<file path="src/rtl/prt_phy_rcfg_rsp.sv">
// -----------------------------------------------------------------------------
// prt_phy_rcfg_rsp
//
// Target end of the PHY reconfig bus. It models one transceiver reconfig
// slave as a bank of P_WORDS registers. Accesses take a programmable number
// of extra wait cycles, and STALL_IN can lengthen them further. Each access
// completes with a single cycle of RCFG_WAIT_OUT low. For reads,
// RCFG_DAT_OUT is valid in that same cycle.
//
// Ports
//   RST_IN         asynchronous active-high reset
//   CLK_IN         clock
//   RCFG_ADR_IN    access address, captured in IDLE
//   RCFG_WR_IN     write request, held by the master until acknowledged
//   RCFG_RD_IN     read request, held by the master until acknowledged
//   RCFG_DAT_IN    write data, captured in IDLE
//   RCFG_DAT_OUT   read data; updated only on a read acknowledge
//   RCFG_WAIT_OUT  wait request; high except in the single acknowledge cycle
//   STALL_IN       freezes an access in BUSY while high
//   ERR_CLR_IN     clears ERR_OUT (a simultaneous new error wins)
//   ERR_OUT        sticky protocol error (WR+RD together, or request dropped)
//   WR_CNT_OUT     completed writes, wrapping
//   RD_CNT_OUT     completed reads, wrapping
// -----------------------------------------------------------------------------
module prt_phy_rcfg_rsp #(
  parameter int                    P_RCFG_ADR = 10,
  parameter int                    P_RCFG_DAT = 32,
  parameter int                    P_WORDS    = 16,
  parameter int                    P_LAT      = 2,
  parameter logic [P_RCFG_DAT-1:0] P_OOR_DAT  = P_RCFG_DAT'(32'hDEADBEEF),
  parameter int                    P_CNT      = 16
) (
  input  logic                  RST_IN,
  input  logic                  CLK_IN,
  input  logic [P_RCFG_ADR-1:0] RCFG_ADR_IN,
  input  logic                  RCFG_WR_IN,
  input  logic                  RCFG_RD_IN,
  input  logic [P_RCFG_DAT-1:0] RCFG_DAT_IN,
  output logic [P_RCFG_DAT-1:0] RCFG_DAT_OUT,
  output logic                  RCFG_WAIT_OUT,
  input  logic                  STALL_IN,
  input  logic                  ERR_CLR_IN,
  output logic                  ERR_OUT,
  output logic [P_CNT-1:0]      WR_CNT_OUT,
  output logic [P_CNT-1:0]      RD_CNT_OUT
);

  localparam logic [1:0] S_IDLE = 2'd0;
  localparam logic [1:0] S_BUSY = 2'd1;
  localparam logic [1:0] S_ACK  = 2'd2;

  localparam int LAT_W = (P_LAT > 0) ? $clog2(P_LAT + 1) : 1;
  localparam int IDX_W = (P_WORDS > 1) ? $clog2(P_WORDS) : 1;

  logic [1:0]            state;
  logic [LAT_W-1:0]      lat_cnt;
  logic [P_RCFG_ADR-1:0] cap_adr;
  logic [P_RCFG_DAT-1:0] cap_dat;
  logic                  cap_wr;
  logic [P_RCFG_DAT-1:0] regs [P_WORDS];

  logic             req_one;
  logic             req_both;
  logic             req_held;
  logic             in_range;
  logic [IDX_W-1:0] idx;
  logic             busy_abort;
  logic             busy_done;
  logic             err_set;

  assign req_one  = RCFG_WR_IN ^ RCFG_RD_IN;
  assign req_both = RCFG_WR_IN & RCFG_RD_IN;
  // In BUSY only the request line of the captured operation is watched.
  assign req_held = cap_wr ? RCFG_WR_IN : RCFG_RD_IN;
  // One extra bit so that P_WORDS == 2**P_RCFG_ADR does not truncate to zero.
  assign in_range = {1'b0, cap_adr} < (P_RCFG_ADR + 1)'(P_WORDS);
  assign idx      = cap_adr[IDX_W-1:0];

  assign busy_abort = (state == S_BUSY) && !req_held;
  assign busy_done  = (state == S_BUSY) && req_held && !STALL_IN && (lat_cnt == '0);
  assign err_set    = ((state == S_IDLE) && req_both) || busy_abort;

  // Control path, captured request and all registered outputs.
  always_ff @(posedge CLK_IN or posedge RST_IN) begin
    if (RST_IN) begin
      state         <= S_IDLE;
      lat_cnt       <= '0;
      cap_adr       <= '0;
      cap_dat       <= '0;
      cap_wr        <= 1'b0;
      RCFG_WAIT_OUT <= 1'b1;
      RCFG_DAT_OUT  <= '0;
      ERR_OUT       <= 1'b0;
      WR_CNT_OUT    <= '0;
      RD_CNT_OUT    <= '0;
    end else begin
      // Set has priority over clear so that no error is lost.
      ERR_OUT <= err_set | (ERR_OUT & ~ERR_CLR_IN);
      case (state)
        S_IDLE: begin
          if (req_both) begin
            // Null access: acknowledge so the master is not left hanging.
            state         <= S_ACK;
            RCFG_WAIT_OUT <= 1'b0;
          end else if (req_one) begin
            state   <= S_BUSY;
            cap_adr <= RCFG_ADR_IN;
            cap_dat <= RCFG_DAT_IN;
            cap_wr  <= RCFG_WR_IN;
            lat_cnt <= LAT_W'(P_LAT);
          end
        end
        S_BUSY: begin
          if (busy_abort) begin
            state <= S_IDLE;
          end else if (!STALL_IN) begin
            if (lat_cnt == '0) begin
              state         <= S_ACK;
              RCFG_WAIT_OUT <= 1'b0;
              if (cap_wr) begin
                WR_CNT_OUT <= WR_CNT_OUT + 1'b1;
              end else begin
                RD_CNT_OUT   <= RD_CNT_OUT + 1'b1;
                RCFG_DAT_OUT <= in_range ? regs[idx] : P_OOR_DAT;
              end
            end else begin
              lat_cnt <= lat_cnt - 1'b1;
            end
          end
        end
        S_ACK: begin
          state         <= S_IDLE;
          RCFG_WAIT_OUT <= 1'b1;
        end
        default: begin
          state         <= S_IDLE;
          RCFG_WAIT_OUT <= 1'b1;
        end
      endcase
    end
  end

  // NOTE: the register bank gets an explicit reset loop, unlike a typical
  // memory. A reset in the middle of an access has to leave every register
  // at zero, so this bank must be built from flops and cannot be a RAM macro.
  always_ff @(posedge CLK_IN or posedge RST_IN) begin
    if (RST_IN) begin
      for (int i = 0; i < P_WORDS; i++) begin
        regs[i] <= '0;
      end
    end else if (busy_done && cap_wr && in_range) begin
      regs[idx] <= cap_dat;
    end
  end

endmodule

</file>
<file path="config.mk">
export PLATFORM = asap7
export DESIGN_NAME = prt_phy_rcfg_rsp
export DESIGN_NICKNAME = d
export VERILOG_FILES = /design/src/rtl/prt_phy_rcfg_rsp.sv
export SDC_FILE = /design/constraint.sdc
export NUM_CORES = 1
export LEC_CHECK = 0
export BUFFER_PORTS_ARGS = -buffer_cell BUFx2_ASAP7_75t_R
export CAP_MARGIN = 5
export CORE_AREA = 1 1 27.8 28
export CORNER = TC
export DETAILED_ROUTE_END_ITERATION = 6
export DIE_AREA = 0 0 28.8 29
export PLACE_DENSITY = 0.9
export SYNTH_ARGS = -nofsm -noshare
export SYNTH_HDL_FRONTEND = slang
export SYNTH_SLANG_ARGS = --single-unit
</file>
<file path="constraint.sdc">
# times in ps, capacitances in fF
create_clock -name CLK_IN -period 4220 [get_ports CLK_IN]
set_input_delay 633 -clock CLK_IN [delete_from_list [all_inputs] [get_ports CLK_IN]]
set_output_delay 633 -clock CLK_IN [all_outputs]
set_load 2 [all_outputs]
</file>
==> flow_summary.json, run 1 <==
{
  "outcome": "complete, but fails checks",
  "syn_inst": 3058,
  "synth.distinct_cells": 33,
  "final-seq-area_um2": 237,
  "root_buffer": "BUFx8",
  "clockBufferDepth": 3,
  "cts_setup_buffers": 0,
  "grt_pass1_vias": 28000,
  "antenna_cells": 0,
  "finalSetupViolations": 0,
  "async_reset_ff_share_pct": 100,
  "clkLatencyLatePin_ps": 98,
  "peakVddDrop_mv": 0.848,
  "clock.fmax_ghz": 1.02,
  "holdCritPathClass": "register to register",
  "grt.overflow.total": 0,
  "synth-main-ff-cell": "DFFASRHQNx1",
  "rows": 99,
  "die_x_um": 28.8,
  "clock-sinks": 625,
  "wl_per_cell_um": 2.77,
  "fin_skew_ps": 12.1,
  "grt_max_degree": 159,
  "powerDensity_nw_per_um2": 1000,
  "cts_resized": 0,
  "critPathKind": "input pin to register",
  "drv_cap": 0,
  "synth_seq_cells": 625,
  "io_buffers": 113,
  "synth_warnings": 1,
  "syn2layout_area_growth_pct": 8.69,
  "die_area_um2": 835,
  "critPathMaxStageDelay_ps": 138,
  "num-fill-cells": 3324,
  "die_y_um": 29,
  "multi_input_area_um2": 209,
  "dpl_cell_area_um2": 499,
  "hold_ws_ps": 68.6,
  "maxSlewHeadroom_pct": -72.1,
  "slew_violations": 113,
  "period_needed_ps": 979,
  "start_util_pct": 66.4,
  "syn_area_per_cell_um2": 0.155,
  "arrival_ps": 1058,
  "hold_viol_final": 0,
  "failed_checks": "slew limit",
  "layout_common_cells": "625 x DFFASRHQNx1, 625 x TIEHIx1, 513 x AOI21x1, 436 x AND2x2, 353 x NAND2x1",
  "clk_pin_slew_ps": 16,
  "final_layout_size_suffix_gt1_share_pct": 28.8,
  "post-route-period-util_pct": 23.2,
  "tns_ps": 0,
  "numCtsBuffers": 34,
  "stdcell_area_um2": 515,
  "crit_slowest_cell": "AND4x1",
  "cts_hold_buf": 0,
  "first_pass_iters": 4,
  "io_pins": 114,
  "cts.htree.levels": 2,
  "grt_use_total_pct": 15.4,
  "setup_ws_ps": 3241,
  "grt_setup_unrepaired": "false",
  "required_ps": 4300,
  "drt_iter0_markers": 1011,
  "vias_per_cell": 8.09,
  "hpwl_um": 6820,
  "gp_congestion": 0.603,
  "cp-start-kind": "input pin",
  "syn_area_um2": 474,
  "dr_total_vias": 31300,
  "drc": 0,
  "core_region_area_um2": 714,
  "power_leakage_uw": 0.424,
  "worst_setup_path_end_kind": "register",
  "dp_slack_ps": 3157,
  "crit_fanout": 20,
  "nets": 3637,
  "wl_um": 10700,
  "worstMarginPinSlew_ps": 551,
  "path_cells": "BUFx2 -> INVx1 -> OR4x1 -> NOR3x1 -> AND4x1 -> BUFx3 -> AOI21x1",
  "grt_pass1_wl_um": 16200,
  "cts_tree": "done",
  "ant_nets": 0,
  "ys_seq_area_share_pct": 50.0
}
sequential cells by signal, indices dropped and copies added (netlist names):
register and cells:
lat_cnt 2, state 2, cap_dat 32, RD_CNT_OUT 16, RCFG_DAT_OUT 32, WR_CNT_OUT 16
RCFG_WAIT_OUT 1, ERR_OUT 1, cap_wr 1, cap_adr 10, regs 512
where the power goes:
group          internal, uW  switching, uW
combinational          72.4            107
sequential              166           39.8
clock                  68.1           62.2
cell type report:
type,count,area share (%)
Inverter,146,1.26
Timing Repair Buffer,159,2.72
Tap cell,248,1.40
Sequential cell,625,46.0
Tie cell,625,5.30
Multi-Input combinational cell,1998,40.5
Clock buffer,53,2.63
Clock inverter,9,0.207
cell families after synthesis:
kind of cell / count (synthesis) / share of synthesized area, %
AO/OA/AOI/OAI: 886 / 21.5
buffers and inverters: 434 / 6.00
XOR/XNOR: 31 / 1.05
AND/OR/NAND/NOR: 1081 / 21.4
other: 1 / 0.00923
flip-flops: 625 / 50.0
synth_stat cells (2+ instances only):
library cell	number	share of area [%]
OA21x2	94	2.0
OA211x2	64	1.6
AOI21x1	513	13
INVx1	145	1.3
BUFx6f	11	0.34
BUFx3	5	0.092
AND4x1	14	0.30
AND3x1	14	0.26
XNOR2x2	30	1.0
AO32x1	73	1.8
NOR3x1	2	0.068
OR2x2	75	1.4
OR5x1	19	0.47
OR4x1	47	1.0
AO33x2	24	0.74
NOR2x1	11	0.20
DFFASRHQNx1	625	50
AND5x1	3	0.074
OR5x2	3	0.083
OR3x1	14	0.26
AO221x1	10	0.31
OAI21x1	74	1.8
NAND2x1	353	6.5
AO21x1	32	0.59
AND2x4	90	2.8
BUFx2	271	4.2
AND2x2	436	8.0
routing by layer:
| metal | share of wire (%) | wire length (um) | vias to the layer above | global-route usage [%] |
|---|---|---|---|---|
| M2 | 29 | 3070 | 17500 | 35.4 |
| M7 | 0 | 0 | - | 0 |
| M4 | 16 | 1720 | 253 | 3.72 |
| M5 | 3.6 | 381 | 6 | 3.79 |
| M6 | 0.075 | 8 | 0 | 0 |
| M3 | 52 | 5540 | 2829 | 32.6 |
| M1 | - | - | 10600 | - |
metrics by stage:
step / total power (uW) / cells / utilization (%)
6_report: 517 / 3863 / 72.1
5_1_grt: 528 / 3863 / 72.1
4_1_cts: 512 / 3860 / 71.9
3_5_place_dp: 386 / 3798 / 69.9
3_3_place_gp: 384 / 3798 / 69.9
2_1_floorplan: 368 / 3682 / -
worst paths after layout:
path / startpoint / end / slack, ps / cells past startpoint
setup / recovery: RCFG_WR_IN / regs[461]$_DFFE_PP0P_ / 3241 / 7
hold / removal: regs[173]$_DFFE_PP0P_ / regs[173]$_DFFE_PP0P_ / 69 / 2
setup reg to reg: cap_adr[1]$_DFFE_PP0P_ / regs[461]$_DFFE_PP0P_ / 3595 / 7
hold reg to reg: regs[173]$_DFFE_PP0P_ / regs[173]$_DFFE_PP0P_ / 69 / 2
max in group asynchronous: RST_IN / regs[56]$_DFFE_PP0P_ / 3265 / 5
min in group asynchronous: RST_IN / cap_dat[13]$_DFFE_PP0P_ / 560 / 2
worst max-delay path: cells and delay by family:
kind	cells	cell delay, ps
AOI/OAI and AO/OA	1	18
buffers and inverters	3	113
and+or+nand+nor	3	280
Note: power is estimated with default switching activity, not from simulation.
==> run 2: changes to the inputs <==
==> config.mk (replaced) <==
export PLATFORM = asap7
export DESIGN_NAME = prt_phy_rcfg_rsp
export DESIGN_NICKNAME = d
export VERILOG_FILES = /design/src/rtl/prt_phy_rcfg_rsp.sv
export SDC_FILE = /design/constraint.sdc
export NUM_CORES = 1
export LEC_CHECK = 0
export ABC_AREA = 1
export BUFFER_PORTS_ARGS = -buffer_cell BUFx2_ASAP7_75t_R
export CAP_MARGIN = 5
export CORE_AREA = 1 1 31.8 32
export CORNER = TC
export DETAILED_ROUTE_END_ITERATION = 6
export DIE_AREA = 0 0 32.8 33
export PLACE_DENSITY = 0.83
export SYNTH_ARGS = -nofsm -noshare
export SYNTH_HDL_FRONTEND = slang
export SYNTH_SLANG_ARGS = --single-unit
==> constraint.sdc (replaced) <==
# times in ps, capacitances in fF
create_clock -name CLK_IN -period 900 [get_ports CLK_IN]
set_input_delay 135 -clock CLK_IN [delete_from_list [all_inputs] [get_ports CLK_IN]]
set_output_delay 135 -clock CLK_IN [all_outputs]
set_load 2 [all_outputs]
==> run 2 against run 1 <==
Compared with the run above: the flow still finishes with violations (slew limit); total power grew to 4.9 times the previous value; cell count grew 17%; critical path type is now register to register; non-clock buffer count increased by 3; design area grew 11%.
==> flow_summary.json, run 2 <==
{
  "outcome": "complete, but fails checks",
  "failed_checks": "slew limit",
  "gr-usage-m4_pct": 1.70,
  "cts.htree.levels": 2,
  "cts_resized": 0,
  "yosysTopAreaCell": "DFFASRHQNx1",
  "cts_setup_buffers": 0,
  "path_depth": 7,
  "largest_reg_flops": 512,
  "final-seq-area_um2": 237,
  "yosys.area.top_type_share_pct": 44.2,
  "tns_ps": 0,
  "grt_pass1_wl_um": 16300,
  "synth_seq_cells": 625,
  "grt.overflow.total": 0,
  "clkLatencyLatePin_ps": 97,
  "largestRegisters": "regs: 512 flops, RCFG_DAT_OUT: 32 flops, cap_dat: 32 flops",
  "worstReg2RegEnd": "regs[155]$_DFFE_PP0P_",
  "worst_setup_path_end_kind": "register",
  "wl_m2_um": 3510,
  "vias_per_cell": 7.74,
  "power_leakage_uw": 0.413,
  "period_needed_ps": 608,
  "syn_area_um2": 536,
  "dp_slack_ps": 308,
  "dr_total_vias": 34900,
  "clock.fmax_ghz": 1.65,
  "numCtsBuffers": 36,
  "finalSetupViolations": 0,
  "dr_wl_m3_um": 5410,
  "required_ps": 972,
  "syn2layout_area_growth_pct": 7.11,
  "final_layout_size_suffix_gt1_share_pct": 7.28,
  "powerDensity_nw_per_um2": 4370,
  "antenna_cells": 0,
  "grt_use_total_pct": 11.4,
  "grt_max_degree": 149,
  "peakVddDrop_mv": 5.58,
  "die_x_um": 32.8,
  "holdCritPathClass": "input pin to asynchronous set/reset pin",
  "regToRegSetupSlack_ps": 292,
  "die_area_um2": 1080,
  "synthMostInstantiatedCell": "DFFASRHQNx1",
  "grt_setup_unrepaired": "false",
  "multi_input_area_um2": 250,
  "crit_slowest_cell": "NOR3x2",
  "wl_per_cell_um": 2.29,
  "wl_um": 10300,
  "gp_congestion": 0.563,
  "post-route-period-util_pct": 67.5,
  "maxSlewHeadroom_pct": -44.2,
  "root_buffer": "BUFx8",
  "path_cells": "INVx1 -> NOR2x2 -> INVx2 -> NOR3x2 -> BUFx3 -> AND3x1 -> NOR2x1",
  "cp-start-kind": "register",
  "synth_area_leaders": "DFFASRHQNx1 44%, AOI21x1 8.6%, NOR2x1 6.7%",
  "synth_warnings": 1,
  "clk_pin_slew_ps": 19,
  "io_pins": 114,
  "critPathMaxStageDelay_ps": 151,
  "ys_seq_area_share_pct": 44.2,
  "ant_nets": 0,
  "drc": 0,
  "crit_family": "simple AND/OR/NAND/NOR gates",
  "clockBufferDepth": 3,
  "async_reset_ff_share_pct": 100,
  "drv_cap": 0,
  "drt_iter0_markers": 930,
  "grt_pass1_vias": 31200,
  "cts_tree": "done",
  "first_pass_iters": 4,
  "nets": 4252,
  "grt_busiest_layer": "M2",
  "clock-sinks": 625,
  "crit_fanout": 44,
  "rows": 114,
  "layout_common_cells": "625 x DFFASRHQNx1, 625 x TIEHIx1, 439 x INVx1, 412 x NOR2x1, 393 x AOI21x1",
  "core_region_area_um2": 946,
  "synth.distinct_cells": 33,
  "fin_skew_ps": 11.0,
  "start_util_pct": 56.6,
  "die_y_um": 33,
  "num-fill-cells": 4541,
  "grtUsagem3_pct": 24.6,
  "io_buffers": 113,
  "cts_hold_buf": 0,
  "wl_m4_um": 1250,
  "arrival_ps": 680,
  "worstMarginPinSlew_ps": 461,
  "slew_violations": 122,
  "synthTopCellsByCount": "625 x DFFASRHQNx1, 442 x INVx1, 412 x NOR2x1, 393 x AOI21x1, 364 x AND3x1",
  "hold_viol_final": 0,
  "path_buf_inv": 3,
  "syn_area_per_cell_um2": 0.144,
  "use_m2_pct": 27.8,
  "largest-register": "regs",
  "r2r_cells": 7,
  "critPathKind": "register to register",
  "synth-main-ff-cell": "DFFASRHQNx1",
  "syn_inst": 3727,
  "setup_ws_ps": 292,
  "hpwl_um": 6260,
  "rr_startpoint": "cap_adr[2]$_DFFE_PP0P_"
}
## run 2: cell count changes in the layout (fill, tap and decap cells not counted), moves of 90 or more
cell / before / now
OAI22x1: 0 / 96
INVx1: 143 / 439
AND2x2: 436 / 12
AO21x1: 32 / 255
NAND3x1: 0 / 202
AND3x1: 14 / 364
AOI21x1: 513 / 393
AND2x4: 90 / 0
AOI22x1: 0 / 159
NOR2x1: 11 / 412
## run 2: worst max-delay path by stage
stage	from	end	slack [ps]
2_1_floorplan	RST_IN	RCFG_WAIT_OUT$_DFFE_PP1P_	165
3_3_place_gp	cap_adr[2]$_DFFE_PP0P_	regs[184]$_DFFE_PP0P_	316
3_5_place_dp	cap_adr[2]$_DFFE_PP0P_	regs[184]$_DFFE_PP0P_	308
4_1_cts	cap_adr[2]$_DFFE_PP0P_	regs[184]$_DFFE_PP0P_	306
5_1_grt	cap_adr[2]$_DFFE_PP0P_	regs[154]$_DFFE_PP0P_	280
6_report	cap_adr[2]$_DFFE_PP0P_	regs[155]$_DFFE_PP0P_	292
## run 2: worst register-to-register path, stage by stage, from the launching register on
cell,delay [ps]
DFFASRHQNx1,68
INVx1,30
NOR2x2,59
INVx2,116
NOR3x2,160
BUFx3,93
AND3x1,46
NOR2x1,11
## run 2: cells by family (layout without fill, tap and decap cells)
logic type,after synthesis,after routing,synth area share [%]
buf+inv,792,671,9.01
xor+xnor,24,24,0.719
compound gates,997,997,21.9
other cells,1,625,0.00817
flops,625,625,44.2
simple gates,1288,1288,24.1
## run 2: layout make-up
cell class	instances	area share [%]
Clock buffer	56	2.58
Clock inverter	8	0.234
Inverter	445	3.44
Multi-Input combinational cell	2309	43.6
Sequential cell	625	41.3
Tap cell	286	1.45
Tie cell	625	4.77
Timing Repair Buffer	162	2.58
## run 2: layer usage
metal,part of all wire [%],up-vias
M7,0,-
M3,52,2408
M6,0,0
M1,-,12600
M4,12,172
M5,1.6,0
M2,34,19800
## run 2: power by group
| group | internal (uW) | switching (uW) |
|---|---|---|
| clock | 351 | 299 |
| sequential | 676 | 97.9 |
| combinational | 244 | 841 |
## run 2: per-stage QoR
| stage | total power [uW] | hold slack [ps] | instance area [um2] | util, % | instances |
|---|---|---|---|---|---|
| 2_1_floorplan | 1750 | 55.1 | 563 | - | 4351 |
| 3_3_place_gp | 1860 | 57.2 | 557 | 58.9 | 4451 |
| 3_5_place_dp | 1870 | 57.2 | 557 | 58.9 | 4451 |
| 4_1_cts | 2510 | 51.7 | 573 | 60.6 | 4515 |
| 5_1_grt | 2580 | 49.2 | 574 | 60.7 | 4516 |
| 6_report | 2510 | 55.9 | 574 | 60.7 | 4516 |
==> run 3: changes to the inputs <==
==> constraint.sdc (replaced) <==
# times in ps, capacitances in fF
create_clock -name CLK_IN -period 495 [get_ports CLK_IN]
set_input_delay 74.25 -clock CLK_IN [delete_from_list [all_inputs] [get_ports CLK_IN]]
set_output_delay 74.25 -clock CLK_IN [all_outputs]
set_load 2 [all_outputs]
==> run 3 against run 2 <==
Compared with the run above: the flow still finishes with violations (slew limit); first-iteration DRC count rose by 13%; sequential share of layout area is 0.30 points lower; utilization is 0.44 points higher; clock power rose by 71%; flip-flop and latch count is the same; sequential power rose by 82%; global-route usage increased by 0.14 points; worst hold slack lost 50 ps; critical path type unchanged.
==> flow_summary.json, run 3 (synthesis gave the netlist of run 2 again) <==
{
  "outcome": "complete, but fails checks",
  "failed_checks": "slew limit",
  "die_x_um": 32.8,
  "wl_um": 10400,
  "grt_pass1_wl_um": 16500,
  "cts_setup_buffers": 0,
  "first_pass_iters": 6,
  "vias_per_cell": 7.70,
  "cts_tree": "done",
  "combPwrFrac_pct": 44.4,
  "die_y_um": 33,
  "finalSetupViolations": 0,
  "clk_pin_slew_ps": 17,
  "ant_nets": 0,
  "drt_iter0_markers": 1048,
  "syn2layout_area_growth_pct": 7.89,
  "drc": 0,
  "critPathMostFrequentCell": "BUFx24",
  "critPathMaxStageDelay_ps": 83,
  "cts.htree.levels": 2,
  "grt_max_degree": 153,
  "nets": 4295,
  "num-fill-cells": 4506,
  "crit_slowest_cell": "DFFASRHQNx1",
  "wl_m4_um": 1300,
  "hpwl_um": 6500,
  "swShare_pct": 49.3,
  "rr_startpoint": "lat_cnt[0]$_DFFE_PP0P_",
  "maxSlewHeadroom_pct": -19.5,
  "fin_skew_ps": 10.9,
  "io_pins": 114,
  "hold_viol_final": 0,
  "cp-start-kind": "register",
  "root_buffer": "BUFx8",
  "peakVddDrop_mv": 6.49,
  "grt_pass1_vias": 31400,
  "layout_common_cells": "625 x DFFASRHQNx1, 625 x TIEHIx1, 439 x INVx1, 412 x NOR2x1, 393 x AOI21x1",
  "die_area_um2": 1080,
  "holdCritPathClass": "input pin to asynchronous set/reset pin",
  "post-place-cells": 4488,
  "r2r_cells": 8,
  "dp_slack_ps": 85.0,
  "required_ps": 564,
  "wl_per_cell_um": 2.28,
  "stdcell_count": 4559,
  "cts_resized": 0,
  "switchingPower_uw": 2230,
  "largest-register": "regs",
  "antenna_cells": 0,
  "powerDensity_nw_per_um2": 7830,
  "post-route-period-util_pct": 93.9,
  "setup_ws_ps": 30.0,
  "wl_m2_um": 3420,
  "cts_hold_buf": 7,
  "grt_use_total_pct": 11.5,
  "final_layout_size_suffix_gt1_share_pct": 8.21,
  "clock.fmax_ghz": 2.15,
  "regToRegSetupSlack_ps": 30,
  "io_buffers": 113,
  "grt_setup_unrepaired": "false",
  "worstReg2RegEnd": "regs[169]$_DFFE_PP0P_",
  "slew_violations": 100,
  "largest_reg_flops": 512,
  "gp_congestion": 0.563,
  "arrival_ps": 534,
  "dr_total_vias": 35100,
  "largestRegisters": "regs: 512 flops, RCFG_DAT_OUT: 32 flops, cap_dat: 32 flops",
  "drv_cap": 0,
  "critPathKind": "register to register",
  "crit_fanout": 128,
  "worst_setup_path_end_kind": "register",
  "worstMarginPinSlew_ps": 382,
  "period_needed_ps": 465,
  "grt.overflow.total": 0,
  "core_region_area_um2": 946,
  "rows": 114,
  "numCtsBuffers": 35,
  "dr_wl_m3_um": 5440,
  "clockBufferDepth": 3,
  "start_util_pct": 56.6,
  "power_leakage_uw": 0.421,
  "p_seq_share_pct": 31.1,
  "cellInternalPower_uw": 2300,
  "path_cells": "NAND2x2 -> NOR2x2 -> NAND3x2 -> NOR3x2 -> BUFx24 -> BUFx24 -> AND3x1 -> NOR2x1",
  "p_clk_share_pct": 24.5,
  "tns_ps": 0,
  "clkLatencyLatePin_ps": 95,
  "clock-sinks": 625
}
==> run 3: cell count changes in the layout (fill, tap and decap cells not counted), sizes merged <==
cell  before  now
INV      451  450
BUF      218  262
==> run 3: worst max path at each step <==
stage | slack, ps | start | to | cells past startpoint
2_1_floorplan | 16 | RST_IN | RCFG_WAIT_OUT$_DFFE_PP1P_ | 1
4_1_cts | 80 | lat_cnt[0]$_DFFE_PP0P_ | regs[77]$_DFFE_PP0P_ | 7
3_5_place_dp | 85 | RCFG_WR_IN | regs[14]$_DFFE_PP0P_ | 8
5_1_grt | 10 | lat_cnt[0]$_DFFE_PP0P_ | regs[167]$_DFFE_PP0P_ | 8
6_report | 30 | lat_cnt[0]$_DFFE_PP0P_ | regs[169]$_DFFE_PP0P_ | 8
3_3_place_gp | 90 | RCFG_WR_IN | regs[103]$_DFFE_PP0P_ | 8
==> run 3: critical path, delay by kind of cell, from the launching register on <==
| kind | cells | cell delay, ps |
|---|---|---|
| buf+inv | 2 | 72 |
| flops | 1 | 83 |
| simple gates | 6 | 209 |
==> run 3: metal layers <==
layer	vias up	part of all wire (%)	GRT usage [%]
M1	12700	-	-
M5	2	2.3	1.82
M6	0	0	0
M2	19800	33	27.5
M3	2415	52	24.8
M7	-	0	0
M4	198	12	2.11
==> run 3: stage by stage <==
stage	util, %	area, um2	total power (uW)	hold slack (ps)
after detailed placement	59.5	562	3430	57.1
final	61.1	578	4520	6.18
after floorplan	-	563	3170	55.1
after global placement	59.5	562	3410	57.4
after CTS	61.1	577	4520	0.925
after global routing	61.1	578	4660	1.16
==> run 3: final cells by class <==
type                            count  area, um2  area share [%]
Clock inverter                      7      0.802           0.139
Clock buffer                       56       13.9            2.40
Tap cell                          286       8.34            1.44
Timing Repair Buffer              206       20.3            3.51
Inverter                          445       20.0            3.45
Multi-Input combinational cell   2309        250            43.3
Tie cell                          625       27.3            4.73
Sequential cell                   625        237            41.0
==> run 3: power by group through the flow <==
stage | Clock (uW) | Combinational (uW) | Sequential [uW]
5_1_grt | 1160 | 2090 | 1420
3_3_place_gp | 0 | 1980 | 1430
4_1_cts | 1110 | 2000 | 1410
6_report | 1110 | 2010 | 1410
2_1_floorplan | 0 | 1830 | 1340
3_5_place_dp | 0 | 1990 | 1430
